## src/rtl/qdma_stm_pkg.sv

```systemverilog
// Shared types for the QDMA stream egress path: packet FSM states and the
// per-packet status record reported once a packet leaves the block.
package qdma_stm_pkg;

    typedef enum logic [1:0] {
        ST_IDLE = 2'd0,
        ST_PKT  = 2'd1,
        ST_DROP = 2'd2
    } state_e;

    localparam int STAT_BEATS_W = 16;

    typedef struct packed {
        logic [STAT_BEATS_W-1:0] beats;
        logic                    trunc;
    } stat_t;

endpackage

```

## src/rtl/qdma_axis_skid.sv

```systemverilog
// Two-entry skid buffer with registered outputs and registered ready.
// Latency 1 cycle when empty; ready drops only once both entries are occupied.
module qdma_axis_skid #(
    parameter int W = 8
) (
    input  logic         clk,
    input  logic         rst_n,
    input  logic [W-1:0] in_dat_i,
    input  logic         in_vld_i,
    output logic         in_rdy_o,
    output logic [W-1:0] out_dat_o,
    output logic         out_vld_o,
    input  logic         out_rdy_i
);

    logic [W-1:0] main_q, main_d, skid_q, skid_d;
    logic         main_vld_q, main_vld_d, skid_vld_q, skid_vld_d;
    logic         rdy_q;
    logic         push, pop;

    assign push = in_vld_i && rdy_q;
    assign pop  = main_vld_q && out_rdy_i;

    always_comb begin
        main_d     = main_q;
        main_vld_d = main_vld_q;
        skid_d     = skid_q;
        skid_vld_d = skid_vld_q;
        if (!main_vld_q || pop) begin
            // Output slot frees up: the older skid entry must go first.
            if (skid_vld_q) begin
                main_d     = skid_q;
                main_vld_d = 1'b1;
                skid_d     = push ? in_dat_i : skid_q;
                skid_vld_d = push;
            end else begin
                main_d     = push ? in_dat_i : main_q;
                main_vld_d = push;
            end
        end else if (push) begin
            skid_d     = in_dat_i;
            skid_vld_d = 1'b1;
        end
    end

    always_ff @(posedge clk) begin
        if (!rst_n) begin
            main_q     <= '0;
            main_vld_q <= 1'b0;
            skid_q     <= '0;
            skid_vld_q <= 1'b0;
            rdy_q      <= 1'b0;
        end else begin
            main_q     <= main_d;
            main_vld_q <= main_vld_d;
            skid_q     <= skid_d;
            skid_vld_q <= skid_vld_d;
            rdy_q      <= !skid_vld_d;
        end
    end

    assign in_rdy_o  = rdy_q;
    assign out_dat_o = main_q;
    assign out_vld_o = main_vld_q;

endmodule

```

## src/rtl/qdma_stm_axis_egress.sv

```systemverilog
// Packet egress onto AXI-Stream: counts beats, truncates at MAX_BEATS and drops the tail.
// Latency 1 cycle through a 2-entry skid; ready follows skid space, forced high while dropping.
module qdma_stm_axis_egress
    import qdma_stm_pkg::*;
#(
    parameter int DATA_BITS = 128,
    parameter int SB_BITS   = 5,
    parameter int MAX_BEATS = 64,
    parameter int BCNT_BITS = $clog2(MAX_BEATS + 1)
) (
    input  logic                 clk,
    input  logic                 rst_n,
    input  logic [DATA_BITS-1:0] in_data,
    input  logic [SB_BITS-1:0]   in_sb,
    input  logic                 in_last,
    input  logic                 in_vld,
    output logic                 in_rdy,
    output logic [DATA_BITS-1:0] m_tdata,
    output logic [SB_BITS-1:0]   m_tuser,
    output logic                 m_tlast,
    output logic                 m_tvalid,
    input  logic                 m_tready,
    output logic                 stat_vld,
    output logic [BCNT_BITS-1:0] stat_beats,
    output logic                 stat_trunc,
    output logic [15:0]          pkt_cnt
);

    localparam int PW = DATA_BITS + SB_BITS + 1;

    state_e               state_q, state_d;
    logic [BCNT_BITS-1:0] cnt_q, cnt_d, cnt_inc;
    stat_t                stat_q, stat_d;
    logic                 stat_vld_q, emit;
    logic [15:0]          pkt_cnt_q;
    logic                 skid_rdy, acc, fwd, force_last;
    logic                 unused_stat_hi;

    assign in_rdy  = skid_rdy || (state_q == ST_DROP);
    assign acc     = in_vld && in_rdy;
    assign cnt_inc = cnt_q + BCNT_BITS'(1);

    always_comb begin
        state_d    = state_q;
        cnt_d      = cnt_q;
        stat_d     = stat_q;
        fwd        = 1'b0;
        force_last = 1'b0;
        emit       = 1'b0;
        case (state_q)
            ST_IDLE: begin
                if (acc) begin
                    fwd   = 1'b1;
                    cnt_d = BCNT_BITS'(1);
                    if (in_last) begin
                        emit   = 1'b1;
                        stat_d = '{beats: STAT_BEATS_W'(1), trunc: 1'b0};
                    end else begin
                        state_d = ST_PKT;
                    end
                end
            end
            ST_PKT: begin
                if (acc) begin
                    fwd   = 1'b1;
                    cnt_d = cnt_inc;
                    if (in_last) begin
                        emit    = 1'b1;
                        stat_d  = '{beats: STAT_BEATS_W'(cnt_inc), trunc: 1'b0};
                        state_d = ST_IDLE;
                    end else if (cnt_inc == BCNT_BITS'(MAX_BEATS)) begin
                        // Close the packet downstream and swallow the rest of it.
                        force_last = 1'b1;
                        emit       = 1'b1;
                        stat_d     = '{beats: STAT_BEATS_W'(cnt_inc), trunc: 1'b1};
                        state_d    = ST_DROP;
                    end
                end
            end
            ST_DROP: begin
                if (acc && in_last) begin
                    state_d = ST_IDLE;
                end
            end
            default: state_d = ST_IDLE;
        endcase
    end

    always_ff @(posedge clk) begin
        if (!rst_n) begin
            state_q    <= ST_IDLE;
            cnt_q      <= '0;
            stat_q     <= '0;
            stat_vld_q <= 1'b0;
            pkt_cnt_q  <= '0;
        end else begin
            state_q    <= state_d;
            cnt_q      <= cnt_d;
            stat_q     <= stat_d;
            stat_vld_q <= emit;
            if (emit && (pkt_cnt_q != 16'hFFFF)) begin
                pkt_cnt_q <= pkt_cnt_q + 16'd1;
            end
        end
    end

    qdma_axis_skid #(
        .W (PW)
    ) u_skid (
        .clk       (clk),
        .rst_n     (rst_n),
        .in_dat_i  ({in_last | force_last, in_sb, in_data}),
        .in_vld_i  (fwd),
        .in_rdy_o  (skid_rdy),
        .out_dat_o ({m_tlast, m_tuser, m_tdata}),
        .out_vld_o (m_tvalid),
        .out_rdy_i (m_tready)
    );

    // Beat counts never exceed BCNT_BITS, so the wider status field's top bits stay zero.
    assign unused_stat_hi = |(stat_q.beats >> BCNT_BITS);

    assign stat_vld   = stat_vld_q;
    assign stat_beats = stat_q.beats[BCNT_BITS-1:0];
    assign stat_trunc = stat_q.trunc;
    assign pkt_cnt    = pkt_cnt_q;

endmodule

```

## config.mk

```make
export PLATFORM = ihp-sg13g2
export DESIGN_NAME = qdma_stm_axis_egress
export DESIGN_NICKNAME = d
export VERILOG_FILES = /design/src/rtl/qdma_stm_pkg.sv /design/src/rtl/qdma_axis_skid.sv /design/src/rtl/qdma_stm_axis_egress.sv
export SDC_FILE = /design/constraint.sdc
export NUM_CORES = 1
export LEC_CHECK = 0
export ABC_AREA = 1
export BUFFER_PORTS_ARGS = -buffer_cell sg13g2_buf_2
export CAP_MARGIN = 20
export CORE_MARGIN = 24
export CORE_UTILIZATION = 63
export CTS_BUF_LIST = sg13g2_buf_4
export DETAILED_ROUTE_END_ITERATION = 10
export PLACE_DENSITY = 0.88
export SLEW_MARGIN = 20
export SYNTH_ARGS = -nofsm -noshare
export SYNTH_HDL_FRONTEND = slang
export SYNTH_HIERARCHICAL = 1
export SYNTH_SLANG_ARGS = --single-unit
```

## constraint.sdc

```tcl
create_clock -name clk -period 2.9 [get_ports clk]
set_input_delay 0.58 -clock clk [delete_from_list [all_inputs] [get_ports clk]]
set_output_delay 0.58 -clock clk [all_outputs]
set_load 0.005 [all_outputs]
```

* Word level (Yosys, flattened, before mapping)
Index checks and enable logic that the tools add are counted.
** Storage, ports and cells
- Output and inout bits :: 161
- Input bits :: 138
- Register bits :: 305
- Logic and storage cells :: 78
** Cells by class
- Reduce and logical (&&, ||, !) cells :: 17
- Bitwise operators :: 1
- Multiplexer cells :: 36
- Eq/ne operators :: 11
- Add/sub/neg operators :: 2
** Operators by type and width (count)
- 134-bit two-way mux :: 5
- 8-bit two-way mux :: 5
- 16-bit by 1-bit adder with 16-bit output, second input constant :: 1
- 16-bit != test, second input constant :: 1
- 8-bit case mux with 2 select lines :: 1
- 1-bit two-way mux :: 14
- 7-bit two-way mux :: 2
- 7-bit case mux with 2 select lines :: 1
- 2-bit two-way mux :: 6
- 5-bit AND reduction :: 2
- 2-bit != test, second input constant :: 4
- 7-bit by 1-bit adder with 7-bit output, second input constant :: 1
- 7-bit == test, second input constant :: 1
- 2-bit case mux with 3 select lines :: 1
- 1-bit logical AND :: 5
- 2-bit by 1-bit != test with 1-bit output, second input constant :: 2
- 2-bit nonzero test :: 2
- 3-bit != test, second input constant :: 1
- 3-bit AND reduction :: 1
- 2-bit by 1-bit == test with 1-bit output, second input constant :: 1
- 2-bit == test, second input constant :: 1
- 1-bit zero test :: 2
- 2-bit zero test :: 1
- 1-bit logical OR :: 2
- 4 further kinds :: 4

* Longest topological paths before layout
Gate-level depths: netlist of the first run.
- Depth in word-level cells :: 10
- Mapped depth :: 16
- Gate-level depth less buffers :: 12

* Cells and area by module
The synthesis of the first run kept the hierarchy.
** Modules (own cells, without submodules)
- qdma_axis_skid :: times used 1, cells each 1898, area an instance 27415.6 µm², sequential area each 13276.0 µm²
- qdma_stm_axis_egress :: times used 1, cells each 235, area an instance 3338.5 µm², sequential area each 1665.6 µm²

* Worst setup path before layout of the first run
No wires, ideal clock.
- Path kind :: in2reg
- From :: input port in_vld
- To :: register u_skid.skid_q[100]
- Arrival :: 1.633 ns
- Buffers on the path :: 5
- Setup time :: 0.119 ns
- Required time :: 2.781 ns
- Stages on the path :: 13
- Setup slack :: 1.148 ns
- Cell sequence :: and2_1 > nand2_2 > inv_1 > buf_1 > nand2_2 > inv_1 > buf_4 > nand2_2 > buf_8 > buf_16 > buf_16 > nand2b_2 > nor2b_2
** On the way
- Word-level cells in the longest chain between the ends :: 7
** RTL lines
- start: declaration :: line qdma_stm_axis_egress.sv:16 : input logic in_vld,
- 1-bit logical AND (*) :: line qdma_stm_axis_egress.sv:40 : assign acc = in_vld && in_rdy;
- 1-bit two-way mux (*) :: line qdma_stm_axis_egress.sv:52, qdma_stm_axis_egress.sv:64
- 1-bit two-way mux (*)
- via fwd :: line qdma_stm_axis_egress.sv:36 : logic skid_rdy, acc, fwd, force_last;
- 1-bit logical AND (*) :: line qdma_axis_skid.sv:21 : assign push = in_vld_i && rdy_q;
- 134-bit two-way mux (*)
- 134-bit two-way mux
- 134-bit two-way mux (*)
- end signal: assignment :: line qdma_axis_skid.sv:56 : skid_q <= skid_d;
- end: declaration :: line qdma_axis_skid.sv:16 : logic [W-1:0] main_q, main_d, skid_q, skid_d;
The timed path passes the listed nets; every way through them passes the cells marked *. The select of a mux whose other input is x is not followed.
A chain may end at the register's enable or synchronous reset.

* Worst setup path after layout of the first run
- From :: register state_q[1]
- To :: register u_skid.skid_q[121]
** On the way
- Word-level cells in the longest chain between the ends :: 9
- Elaborated cells on any way between the ends :: 12
- Classes of those cells :: eq/ne: 2; mux: 5; reduce/logical: 5
** RTL lines
- start: declaration :: line qdma_stm_axis_egress.sv:31 : state_e state_q, state_d;
- start signal: assignment :: line qdma_stm_axis_egress.sv:97 : state_q <= state_d;
- 2-bit == test :: line qdma_stm_axis_egress.sv:39 : assign in_rdy = skid_rdy || (state_q == ST_DROP);
- 1-bit logical OR :: line qdma_stm_axis_egress.sv:39
- 1-bit logical AND :: line qdma_stm_axis_egress.sv:40
- 1-bit two-way mux :: line qdma_stm_axis_egress.sv:52, qdma_stm_axis_egress.sv:64
- 1-bit two-way mux (*)
- 1-bit logical AND (*) :: line qdma_axis_skid.sv:21
- 134-bit two-way mux (*)
- 134-bit two-way mux
- 134-bit two-way mux (*)
Mark *: on every way between the ends. The rest lies on a longest branch, timed or not. The select of a mux whose other input is x is not followed.

==> impl_metrics.json, run 1 <==
{
  "rsz0062_at_grt": "false",
  "postCtsSetupRepairBufs": 0,
  "finalSetupViolations": 0,
  "netlist_instances": 2133,
  "place.gp.congestion": 0.571,
  "p_int_w": 0.00699,
  "cts_max_path_buffers": 3,
  "tightest_slew_ns": 0.275,
  "fillers": 2197,
  "ys_ff_latch": 305,
  "critPathRequiredTime_ns": 3.18,
  "slew_headroom_pct": 89.0,
  "core_area_um2": 47600,
  "clock-sinks": 305,
  "postRouteAntennaNets": 0,
  "critPathMaxFanout": 8,
  "avgSynthCellArea_um2": 14.4,
  "final_cell_area_um2": 36500,
  "via_count": 15000,
  "ys_seq_area_share_pct": 48.6,
  "drv_cap": 0,
  "yosys.area.top_type": "dfrbpq_1",
  "area_growth_pct": 18.8,
  "cts_root_buffer": "buf_4",
  "fp.dieW_um": 269,
  "cts_resized": 0,
  "port_buffers": 298,
  "p_comb_share_pct": 8.0,
  "grt_pass1_vias": 15100,
  "antenna_found_initial": 0,
  "worst_path_dominant_cell_family": "buffers and inverters",
  "grt_max_degree": 9,
  "numCtsBuffers": 64,
  "clock_latency_ns": 0.41,
  "p_per_area_nw_per_um2": 231,
  "initial_core_util_pct": 64.6,
  "routed_wl_um": 63800,
  "fp-row-count": 57,
  "pwr-share-seq_pct": 69.8,
  "antenna_cells": 0,
  "final_cell_mix": "434 x nand2_1, 305 x dfrbpq_1, 305 x tiehi",
  "wl_metal4_um": 2450,
  "drv_fanout": 0,
  "synth_flop_cell": "dfrbpq_1",
  "layout.nets": 3010,
  "final_common_cell": "nand2_1",
  "p_sw_w": 0.00145,
  "crit_path_top_delay_cell": "dfrbpq_1",
  "worstSetupStartpointType": "flip-flop",
  "max_freq_mhz": 517,
  "synthTopCellsByArea": "dfrbpq_1 49%, nand2_1 10%, nor2b_1 7.0%",
  "ir_worst_vdd_mv": 5.49,
  "ctsHoldBuffers": 0,
  "wl_metal3_um": 26200,
  "dpl-instance-area_um2": 35400,
  "hold_viol_final": 0,
  "switching_share_pct": 17.2,
  "grt_pass1_wl_um": 99000,
  "drc": 0,
  "post-route-period-util_pct": 66.7,
  "grt_overflow": 0,
  "dr.pass1.iters": 5,
  "yosys_warnings": 4,
  "fp.dieArea_um2": 72300,
  "yosysTopAreaCellShare_pct": 48.6,
  "via_per_inst": 5.17,
  "min_period_ns": 1.93,
  "dp_hpwl_um": 51900,
  "status": "complete, no violations",
  "path_common_cell": "buf_1",
  "die_h_um": 269,
  "slew_viol_final": 0,
  "cpPeakStageDelay_ns": 0.24,
  "path_buf_inv": 6,
  "track_usage_pct": 11.3,
  "endpoint_kind": "flip-flop",
  "path_cells": "nand2_2 > nand2_1 > and2_1 > nand2_2 > inv_1 > nand2_2 > inv_1 > buf_1 > buf_1 > buf_1 > buf_1 > nand3_1 > nand2_1 > nor2b_2",
  "setup-tns-final_ns": 0,
  "metal2_length_um": 35100,
  "syn_area_um2": 30800,
  "clkSlewWorstSetupHoldPaths_ns": 0.05,
  "skew_ns": 0.0146,
  "cp.arrival_ns": 2.22,
  "cts_tree": "done",
  "first_iter_violations": 922,
  "num_io_pins": 299,
  "clkPwrFrac_pct": 22.2,
  "yosysUniqueCellTypes": 27,
  "htreeDepth": 3,
  "min_path_type": "reg2reg",
  "wire_per_inst_um": 22.0,
  "n_tap_cell": 0,
  "crit_type": "reg2reg",
  "leakagePower_nw": 882,
  "drive_gt1_share_pct": 16.3
}
## cell type report
class | count | area (um2) | share of cell area, %
inverters | 174 | 960 | 2.63
clock buffers | 65 | 943 | 2.58
repair buffers | 513 | 4270 | 11.7
flip-flops and latches | 305 | 14900 | 40.9
multi-input cells | 1509 | 13000 | 35.7
clock inverters | 29 | 178 | 0.487
tie cells | 305 | 2210 | 6.06
## power groups by stage
stage          clock network, W  registers [W]  logic [W]
6_report                0.00187        0.00589   0.000678
5_1_grt                 0.00207        0.00589   0.000763
4_1_cts                 0.00189        0.00589   0.000672
3_5_place_dp                  0        0.00596   0.000667
3_3_place_gp                  0        0.00596   0.000646
2_1_floorplan                 0        0.00595   0.000419
## synthesized netlist by cell type (2+ instances only)
cell,count
a21oi_1,173
and2_1,2
buf_1,36
buf_16,5
buf_2,71
buf_4,6
buf_8,25
dfrbpq_1,305
inv_1,169
inv_2,4
nand2_1,434
nand2_2,12
nand2b_1,231
nand2b_2,39
nand3_1,146
nand4_1,2
nor2_1,158
nor2_2,4
nor2b_1,238
nor2b_2,39
nor3_1,8
o21ai_1,18
tiehi,2
xnor2_1,3
## cells by family (layout without fill, tap and decap cells)
group	Yosys count	after routing	synth area share, %
and+or+nand+nor	1315	1315	36.6
buffers and inverters	317	781	9.00
DFF	305	305	48.6
AOI/OAI and AO/OA	191	191	5.63
xor gates and xnor gates	3	3	0.142
other	2	305	0.0472
## path summary, 6_finish.rpt
path | startpoint | depth (start not counted) | slack, ns | to
worst min register to register | stat_beats[0]$_SDFFE_PN0P_ | 2 | 0.30 | stat_beats[0]$_SDFFE_PN0P_
worst min-delay path | stat_beats[0]$_SDFFE_PN0P_ | 2 | 0.30 | stat_beats[0]$_SDFFE_PN0P_
worst max register to register | state_q[1]$_SDFFE_PN0P_ | 14 | 0.97 | u_skid/skid_q[121]$_SDFFE_PN0P_
worst max-delay path | state_q[1]$_SDFFE_PN0P_ | 14 | 0.97 | u_skid/skid_q[121]$_SDFFE_PN0P_
## through the flow
step | hold WS (ns) | power, W | cells | util (%) | setup WS (ns)
6_report | 0.297 | 0.00844 | 2900 | 76.8 | 0.967
2_1_floorplan | 0.273 | 0.00637 | 2436 | - | 1.15
3_5_place_dp | 0.283 | 0.00663 | 2806 | 74.4 | 0.723
5_1_grt | 0.307 | 0.00872 | 2900 | 76.8 | 0.802
3_3_place_gp | 0.277 | 0.00661 | 2806 | 74.4 | 0.803
4_1_cts | 0.296 | 0.00845 | 2900 | 76.8 | 0.990
## sequential cells by signal, summed over array words and instances, names as in the netlist
register	flops
cnt_q	7
u_skid/in_rdy_o	1
stat_beats	7
u_skid/out_dat_o	134
state_q	2
u_skid/out_vld_o	1
stat_trunc	1
pkt_cnt	16
stat_vld	1
u_skid/skid_q	134
u_skid/skid_vld_q	1
## worst reg2reg max path: cells and delay by family, from the launching register on
| family | cells | stage delay [ns] |
|---|---|---|
| and+or+nand+nor | 8 | 0.68 |
| buffers and inverters | 6 | 0.91 |
| DFF | 1 | 0.24 |
## metal layers
metal   global-route usage (%)  vias up  part of all wire, %
Metal3                    16.8      349                   41
Metal1                       -     7986                    -
Metal5                       0        -               0.0016
Metal2                    29.3     6645                   55
Metal4                   0.527        2                  3.8
Power figures use the tool's default switching activity.
==> inputs of run 2 (changes only) <==
--- a/config.mk
+++ b/config.mk
@@ -9,10 +9,10 @@
 export BUFFER_PORTS_ARGS = -buffer_cell sg13g2_buf_2
 export CAP_MARGIN = 20
 export CORE_MARGIN = 24
-export CORE_UTILIZATION = 63
+export CORE_UTILIZATION = 53
 export CTS_BUF_LIST = sg13g2_buf_4
 export DETAILED_ROUTE_END_ITERATION = 10
-export PLACE_DENSITY = 0.88
+export PLACE_DENSITY = 0.79
 export SLEW_MARGIN = 20
 export SYNTH_ARGS = -nofsm -noshare
 export SYNTH_HDL_FRONTEND = slang
==> constraint.sdc (replaced) <==
create_clock -name clk -period 1.65 [get_ports clk]
set_input_delay 0.33 -clock clk [delete_from_list [all_inputs] [get_ports clk]]
set_output_delay 0.33 -clock clk [all_outputs]
set_load 0.005 [all_outputs]
==> run 2 against run 1 <==
Core utilization fell by 12 points; final area rose by 1.6%; critical path type unchanged; via count up 0.35%.
==> impl_metrics.json, run 2 (same netlist as run 1, synthesis figures left out) <==
{
  "cts_root_buffer": "buf_4",
  "area_growth_pct": 20.7,
  "antenna_cells": 0,
  "antenna_found_initial": 0,
  "fp.dieW_um": 289,
  "grt_use_metal2_pct": 25.6,
  "fin_cells": 2945,
  "postRouteAntennaNets": 0,
  "grt_pass1_wl_um": 101000,
  "drv_cap": 0,
  "via_per_inst": 5.11,
  "reg2reg_from": "state_q[0]$_SDFFE_PN0P_",
  "layout.nets": 3043,
  "finalSetupViolations": 0,
  "track_usage_pct": 10.0,
  "fp.dieArea_um2": 83500,
  "n_tap_cell": 0,
  "grt_max_degree": 9,
  "final_cell_mix": "434 x nand2_1, 338 x buf_2, 305 x tiehi",
  "core_area_um2": 57300,
  "port_buffers": 298,
  "min_from": "m_tready",
  "dr.pass1.iters": 5,
  "fp-row-count": 63,
  "first_iter_violations": 759,
  "r2r_cells": 14,
  "critPathRequiredTime_ns": 1.93,
  "final_common_cell": "nand2_1",
  "drc": 0,
  "tightest_slew_ns": 0.245,
  "r2r-end": "u_skid/skid_q[89]$_SDFFE_PN0P_",
  "cp-startpoint": "state_q[0]$_SDFFE_PN0P_",
  "slew_viol_final": 0,
  "clock-sinks": 305,
  "ctsHoldBuffers": 0,
  "max_freq_mhz": 659,
  "numCtsBuffers": 63,
  "die_h_um": 289,
  "cp.arrival_ns": 1.80,
  "wire_per_inst_um": 22.2,
  "status": "complete, no violations",
  "grt_overflow": 0,
  "holdPathEnd": "u_skid/skid_vld_q$_SDFF_PN0_",
  "grt_pass1_vias": 15400,
  "grt_use_metal3_pct": 15.5,
  "place_inst": 2836,
  "grt_busiest_layer": "Metal2",
  "cts_tree": "done",
  "post-route-period-util_pct": 92.0,
  "initial_core_util_pct": 53.7,
  "place.gp.congestion": 0.556,
  "r2r_slack_ns": 0.13,
  "clock_latency_ns": 0.41,
  "routed_wl_um": 65200,
  "p_per_area_nw_per_um2": 404,
  "ir_worst_vdd_mv": 8.29,
  "min_period_ns": 1.52,
  "drv_fanout": 0,
  "htreeDepth": 3,
  "critPathMaxFanout": 8,
  "hold_viol_final": 0,
  "clkSlewWorstSetupHoldPaths_ns": 0.05,
  "whs_ns": 0.156,
  "leakagePower_nw": 1430,
  "drive_gt1_share_pct": 18.3,
  "min_path_type": "in2reg",
  "endpoint_kind": "flip-flop",
  "grt_util_metal4_pct": 0.173,
  "whs_path_depth": 4,
  "num_io_pins": 299,
  "final_util_pct": 64.8,
  "via_count": 15000,
  "skew_ns": 0.0134,
  "crit_type": "reg2reg",
  "worstSetupStartpointType": "flip-flop",
  "dp_hpwl_um": 52800,
  "finalPower_w": 0.0150,
  "cts_max_path_buffers": 3,
  "slew_headroom_pct": 90.2
}
## run 2: changes by cell type in the layout (fill, tap and decap cells not counted), sizes merged
cell and delta:
buf +34, inv +11
## run 2: per-layer routing
| metal | wire length, um | part of all wire (%) |
|---|---|---|
| Metal4 | 1910 | 2.9 |
| Metal3 | 27700 | 43 |
| Metal5 | 0 | 0 |
| Metal2 | 35600 | 55 |
## run 2: worst max-delay path by stage
| stage | cells after the start | slack [ns] | endpoint |
|---|---|---|---|
| global route | 14 | -0.002 | u_skid/skid_q[89]$_SDFFE_PN0P_ |
| global placement | 12 | 0.04 | u_skid/skid_q[110]$_SDFFE_PN0P_ |
| detailed placement | 12 | 0.02 | u_skid/skid_q[109]$_SDFFE_PN0P_ |
| finish | 14 | 0.13 | u_skid/skid_q[89]$_SDFFE_PN0P_ |
| CTS | 13 | 0.05 | u_skid/skid_q[109]$_SDFFE_PN0P_ |
| floorplan | 13 | 0.15 | u_skid/skid_q[100]$_SDFFE_PN0P_ |
## run 2: cell type report
type	instances	area (um2)
clock buffer	65	943
clock inverter	40	256
fill	3122	20200
inverter	174	960
multi-input combinational	1509	13000
sequential	305	14900
tie	305	2210
timing repair buffer	547	4770
## run 2: power by group
part	total, W	internal [W]	switching, W
combinational	0.00123	0.000536	0.000694
clock	0.00341	0.00154	0.00186
sequential	0.0103	0.0103	0.0000790
total	0.0150	0.0123	0.00264
## run 2: metrics by stage
step / TNS, ns / setup slack [ns] / area (um2)
3_3_place_gp: 0 / 0.0428 / 35800
4_1_cts: 0 / 0.0521 / 37000
3_5_place_dp: 0 / 0.0221 / 35800
2_1_floorplan: 0 / 0.148 / 33000
6_report: 0 / 0.132 / 37100
5_1_grt: -0.00158 / -0.00158 / 37100
## run 2: timing repair
action | CTS | global route
endpoints found under the setup margin | 0 | 144
resized for setup | 0 | 21
setup buffers | 0 | 4
## run 2: worst max-delay path, stage by stage, from the launching register on
cell and delay, ns:
dfrbpq_1 0.20, inv_2 0.05, nand2_2 0.05, nand2_1 0.05, and2_2 0.12, nand2_2 0.05
inv_1 0.08, nand2_2 0.08, inv_1 0.07, nand2_2 0.14, buf_8 0.13, buf_1 0.11
buf_4 0.12, nand2b_1 0.05, nor2b_1 0.10
==> inputs of run 3 (changes only) <==
--- a/config.mk
+++ b/config.mk
@@ -5,14 +5,14 @@
 export SDC_FILE = /design/constraint.sdc
 export NUM_CORES = 1
 export LEC_CHECK = 0
-export ABC_AREA = 1
+export ABC_AREA = 0
 export BUFFER_PORTS_ARGS = -buffer_cell sg13g2_buf_2
 export CAP_MARGIN = 20
 export CORE_MARGIN = 24
-export CORE_UTILIZATION = 53
+export CORE_UTILIZATION = 52
 export CTS_BUF_LIST = sg13g2_buf_4
 export DETAILED_ROUTE_END_ITERATION = 10
-export PLACE_DENSITY = 0.79
+export PLACE_DENSITY = 0.78
 export SLEW_MARGIN = 20
 export SYNTH_ARGS = -nofsm -noshare
 export SYNTH_HDL_FRONTEND = slang
==> run 3 against run 2 <==
Cell count decreased by 19%; via count down 10%; wire length is 2.7% lower; first-iteration DRC count fell by 3.7%; setup slack improved by 0.028 ns; global-route usage shrank 0.086 points; synthesized cell count down 26%; clock skew rose by 0.0018 ns.
==> impl_metrics.json, run 3 <==
{
  "port_buffers": 298,
  "ys_seq_area_share_pct": 51.2,
  "postCtsSetupRepairBufs": 0,
  "wire_per_inst_um": 26.5,
  "place_inst": 2299,
  "fp.dieArea_um2": 81200,
  "finalSetupViolations": 0,
  "synth_comb_area_leader": "simple AND/OR/NAND/NOR gates",
  "skew_ns": 0.0152,
  "postRouteAntennaNets": 0,
  "synthSimpleGateAreaFrac_pct": 19.9,
  "drv_fanout": 0,
  "area_growth_pct": 23.2,
  "synthTopCellsByArea": "dfrbpq_1 51%, mux2_1 17%, and2_1 8.4%",
  "metal2_length_um": 34200,
  "wl_metal3_um": 26900,
  "synth_compound_area_share_pct": 6.10,
  "ys_ff_latch": 305,
  "synth_flop_cell": "dfrbpq_1",
  "top_layer": "Metal4",
  "crit_type": "reg2reg",
  "ir_worst_vdd_mv": 7.61,
  "initial_core_util_pct": 52.7,
  "cpPeakStageDelay_ns": 0.24,
  "clock_latency_ns": 0.41,
  "num_io_pins": 299,
  "fp-row-count": 62,
  "grt_pass1_wl_um": 95900,
  "numCtsBuffers": 63,
  "clkSlewWorstSetupHoldPaths_ns": 0.05,
  "drc": 0,
  "final_cell_mix": "341 x buf_2, 305 x dfrbpq_1, 305 x tiehi",
  "synthTopCellsByCount": "305 x dfrbpq_1, 272 x and2_1, 272 x mux2_1, 152 x o21ai_1, 150 x nand2_1",
  "antenna_found_initial": 0,
  "via_count": 13500,
  "status": "complete, no violations",
  "yosysUniqueCellTypes": 30,
  "finalPower_w": 0.0145,
  "routed_wl_um": 63500,
  "grt_max_degree": 9,
  "yosys_warnings": 4,
  "path_cells": "nand3b_1 > inv_1 > a21o_1 > buf_8 > buf_2 > buf_2 > buf_2 > nand4_1 > o21ai_1",
  "setup-tns-final_ns": 0,
  "min_period_ns": 1.49,
  "crit_path_top_delay_cell": "dfrbpq_1",
  "max_freq_mhz": 671,
  "netlist_instances": 1580,
  "final_common_cell": "buf_2",
  "fin_cells": 2399,
  "worstSetupStartpointType": "flip-flop",
  "slew_viol_final": 0,
  "path_buf_inv": 5,
  "cp.arrival_ns": 1.76,
  "fp.dieW_um": 285,
  "min_path_type": "in2reg",
  "dr.pass1.iters": 5,
  "htreeDepth": 3,
  "dpl-instance-area_um2": 34800,
  "via_per_inst": 5.61,
  "cts_root_buffer": "buf_4",
  "n_tap_cell": 0,
  "synth_most_common_cell": "dfrbpq_1",
  "yosys.area.top_type": "dfrbpq_1",
  "slew_headroom_pct": 86.8,
  "worst_path_dominant_cell_family": "buffers and inverters",
  "leakagePower_nw": 1410,
  "avgSynthCellArea_um2": 18.5,
  "dp_hpwl_um": 51800,
  "rsz0062_at_grt": "false",
  "place.gp.congestion": 0.549,
  "cts_tree": "done",
  "first_iter_violations": 731,
  "p_per_area_nw_per_um2": 402,
  "drv_cap": 0,
  "wl_metal4_um": 2380,
  "antenna_cells": 0,
  "hold_viol_final": 0,
  "core_area_um2": 55500,
  "grt_pass1_vias": 13800,
  "whs_ns": 0.186,
  "critPathMaxFanout": 8,
  "critPathRequiredTime_ns": 1.92,
  "endpoint_kind": "flip-flop",
  "synthXorXnorAreaFrac_pct": 0.348,
  "yosysTopAreaCellShare_pct": 51.2,
  "die_h_um": 285,
  "layout.nets": 2502,
  "tightest_slew_ns": 0.331,
  "drive_gt1_share_pct": 18.3,
  "post-route-period-util_pct": 90.3,
  "final_cell_area_um2": 36000,
  "syn_area_um2": 29200,
  "cts_max_path_buffers": 3,
  "clock-sinks": 305,
  "grt_overflow": 0,
  "track_usage_pct": 9.96,
  "fillers": 2788,
  "muxShareOfSynthArea_pct": 16.9,
  "path_common_cell": "buf_2"
}
run 3: cell count changes in the layout (fill, tap and decap cells not counted), sizes merged, moves of 142 or more:
cell    previous run  this run
nand2            446       150
nor2b            277         4
mux2               0       272
and2               2       272
nand2b           270         5
inv              214        51
nor2             162        16
a21oi            173        31
run 3: logic make-up (layout without fill, tap and decap cells):
logic type / count (synthesis) / in the layout
buffers and inverters: 162 / 678
muxes: 272 / 272
AOI/OAI and AO/OA: 192 / 192
DFF: 305 / 305
other: 2 / 305
and+or+nand+nor: 640 / 640
xor gates and xnor gates: 7 / 7
run 3: area by class of cell:
class	instances	area (um2)	share of cell area, %
timing repair buffer	562	4960	13.8
clock buffer	65	943	2.62
tie	305	2210	6.15
clock inverter	35	209	0.580
multi-input combinational	1111	12600	35.1
sequential	305	14900	41.5
inverter	16	87.1	0.242
run 3: repair_timing:
action,4_1_cts,5_1_grt
endpoints found under the hold margin,0,0
gates resized for setup,1,3
hold buffers,0,0
endpoints found under the setup margin,4,38
run 3: path summary, 6_finish.rpt:
path / startpoint / to / slack (ns) / depth (start not counted)
min reg2reg: u_skid/out_dat_o[21]$_SDFFE_PN0P_ / u_skid/out_dat_o[21]$_SDFFE_PN0P_ / 0.30 / 2
max reg2reg: u_skid/in_rdy_o$_SDFF_PN0_ / u_skid/out_dat_o[34]$_SDFFE_PN0P_ / 0.16 / 9
min: in_data[70] / u_skid/skid_q[70]$_SDFFE_PN0P_ / 0.19 / 3
max: u_skid/in_rdy_o$_SDFF_PN0_ / u_skid/out_dat_o[34]$_SDFFE_PN0P_ / 0.16 / 9
run 3: metal layers:
layer   up-vias  track usage [%]
Metal1     7059                -
Metal2     6087             25.3
Metal3      315             15.0
Metal4        0            0.586
Metal5        -                0
run 3: through the flow:
stage	util, %	worst slack (ns)
after floorplan	-	0.341
after global routing	64.9	0.00479
after detailed placement	62.8	-0.169
after CTS	64.9	0.0604
after global placement	62.7	0.119
final	64.9	0.160
run 3: tightest hold or removal path, stage by stage:
cell    delay (ns)
buf_2         0.06
and2_1        0.07
mux2_1        0.10
run 3: where the power goes:
part	switching [W]	total [W]	internal, W
Clock	0.00183	0.00335	0.00152
Combinational	0.000524	0.000934	0.000410
Sequential	0.0000500	0.0102	0.0101
Total	0.00240	0.0145	0.0121
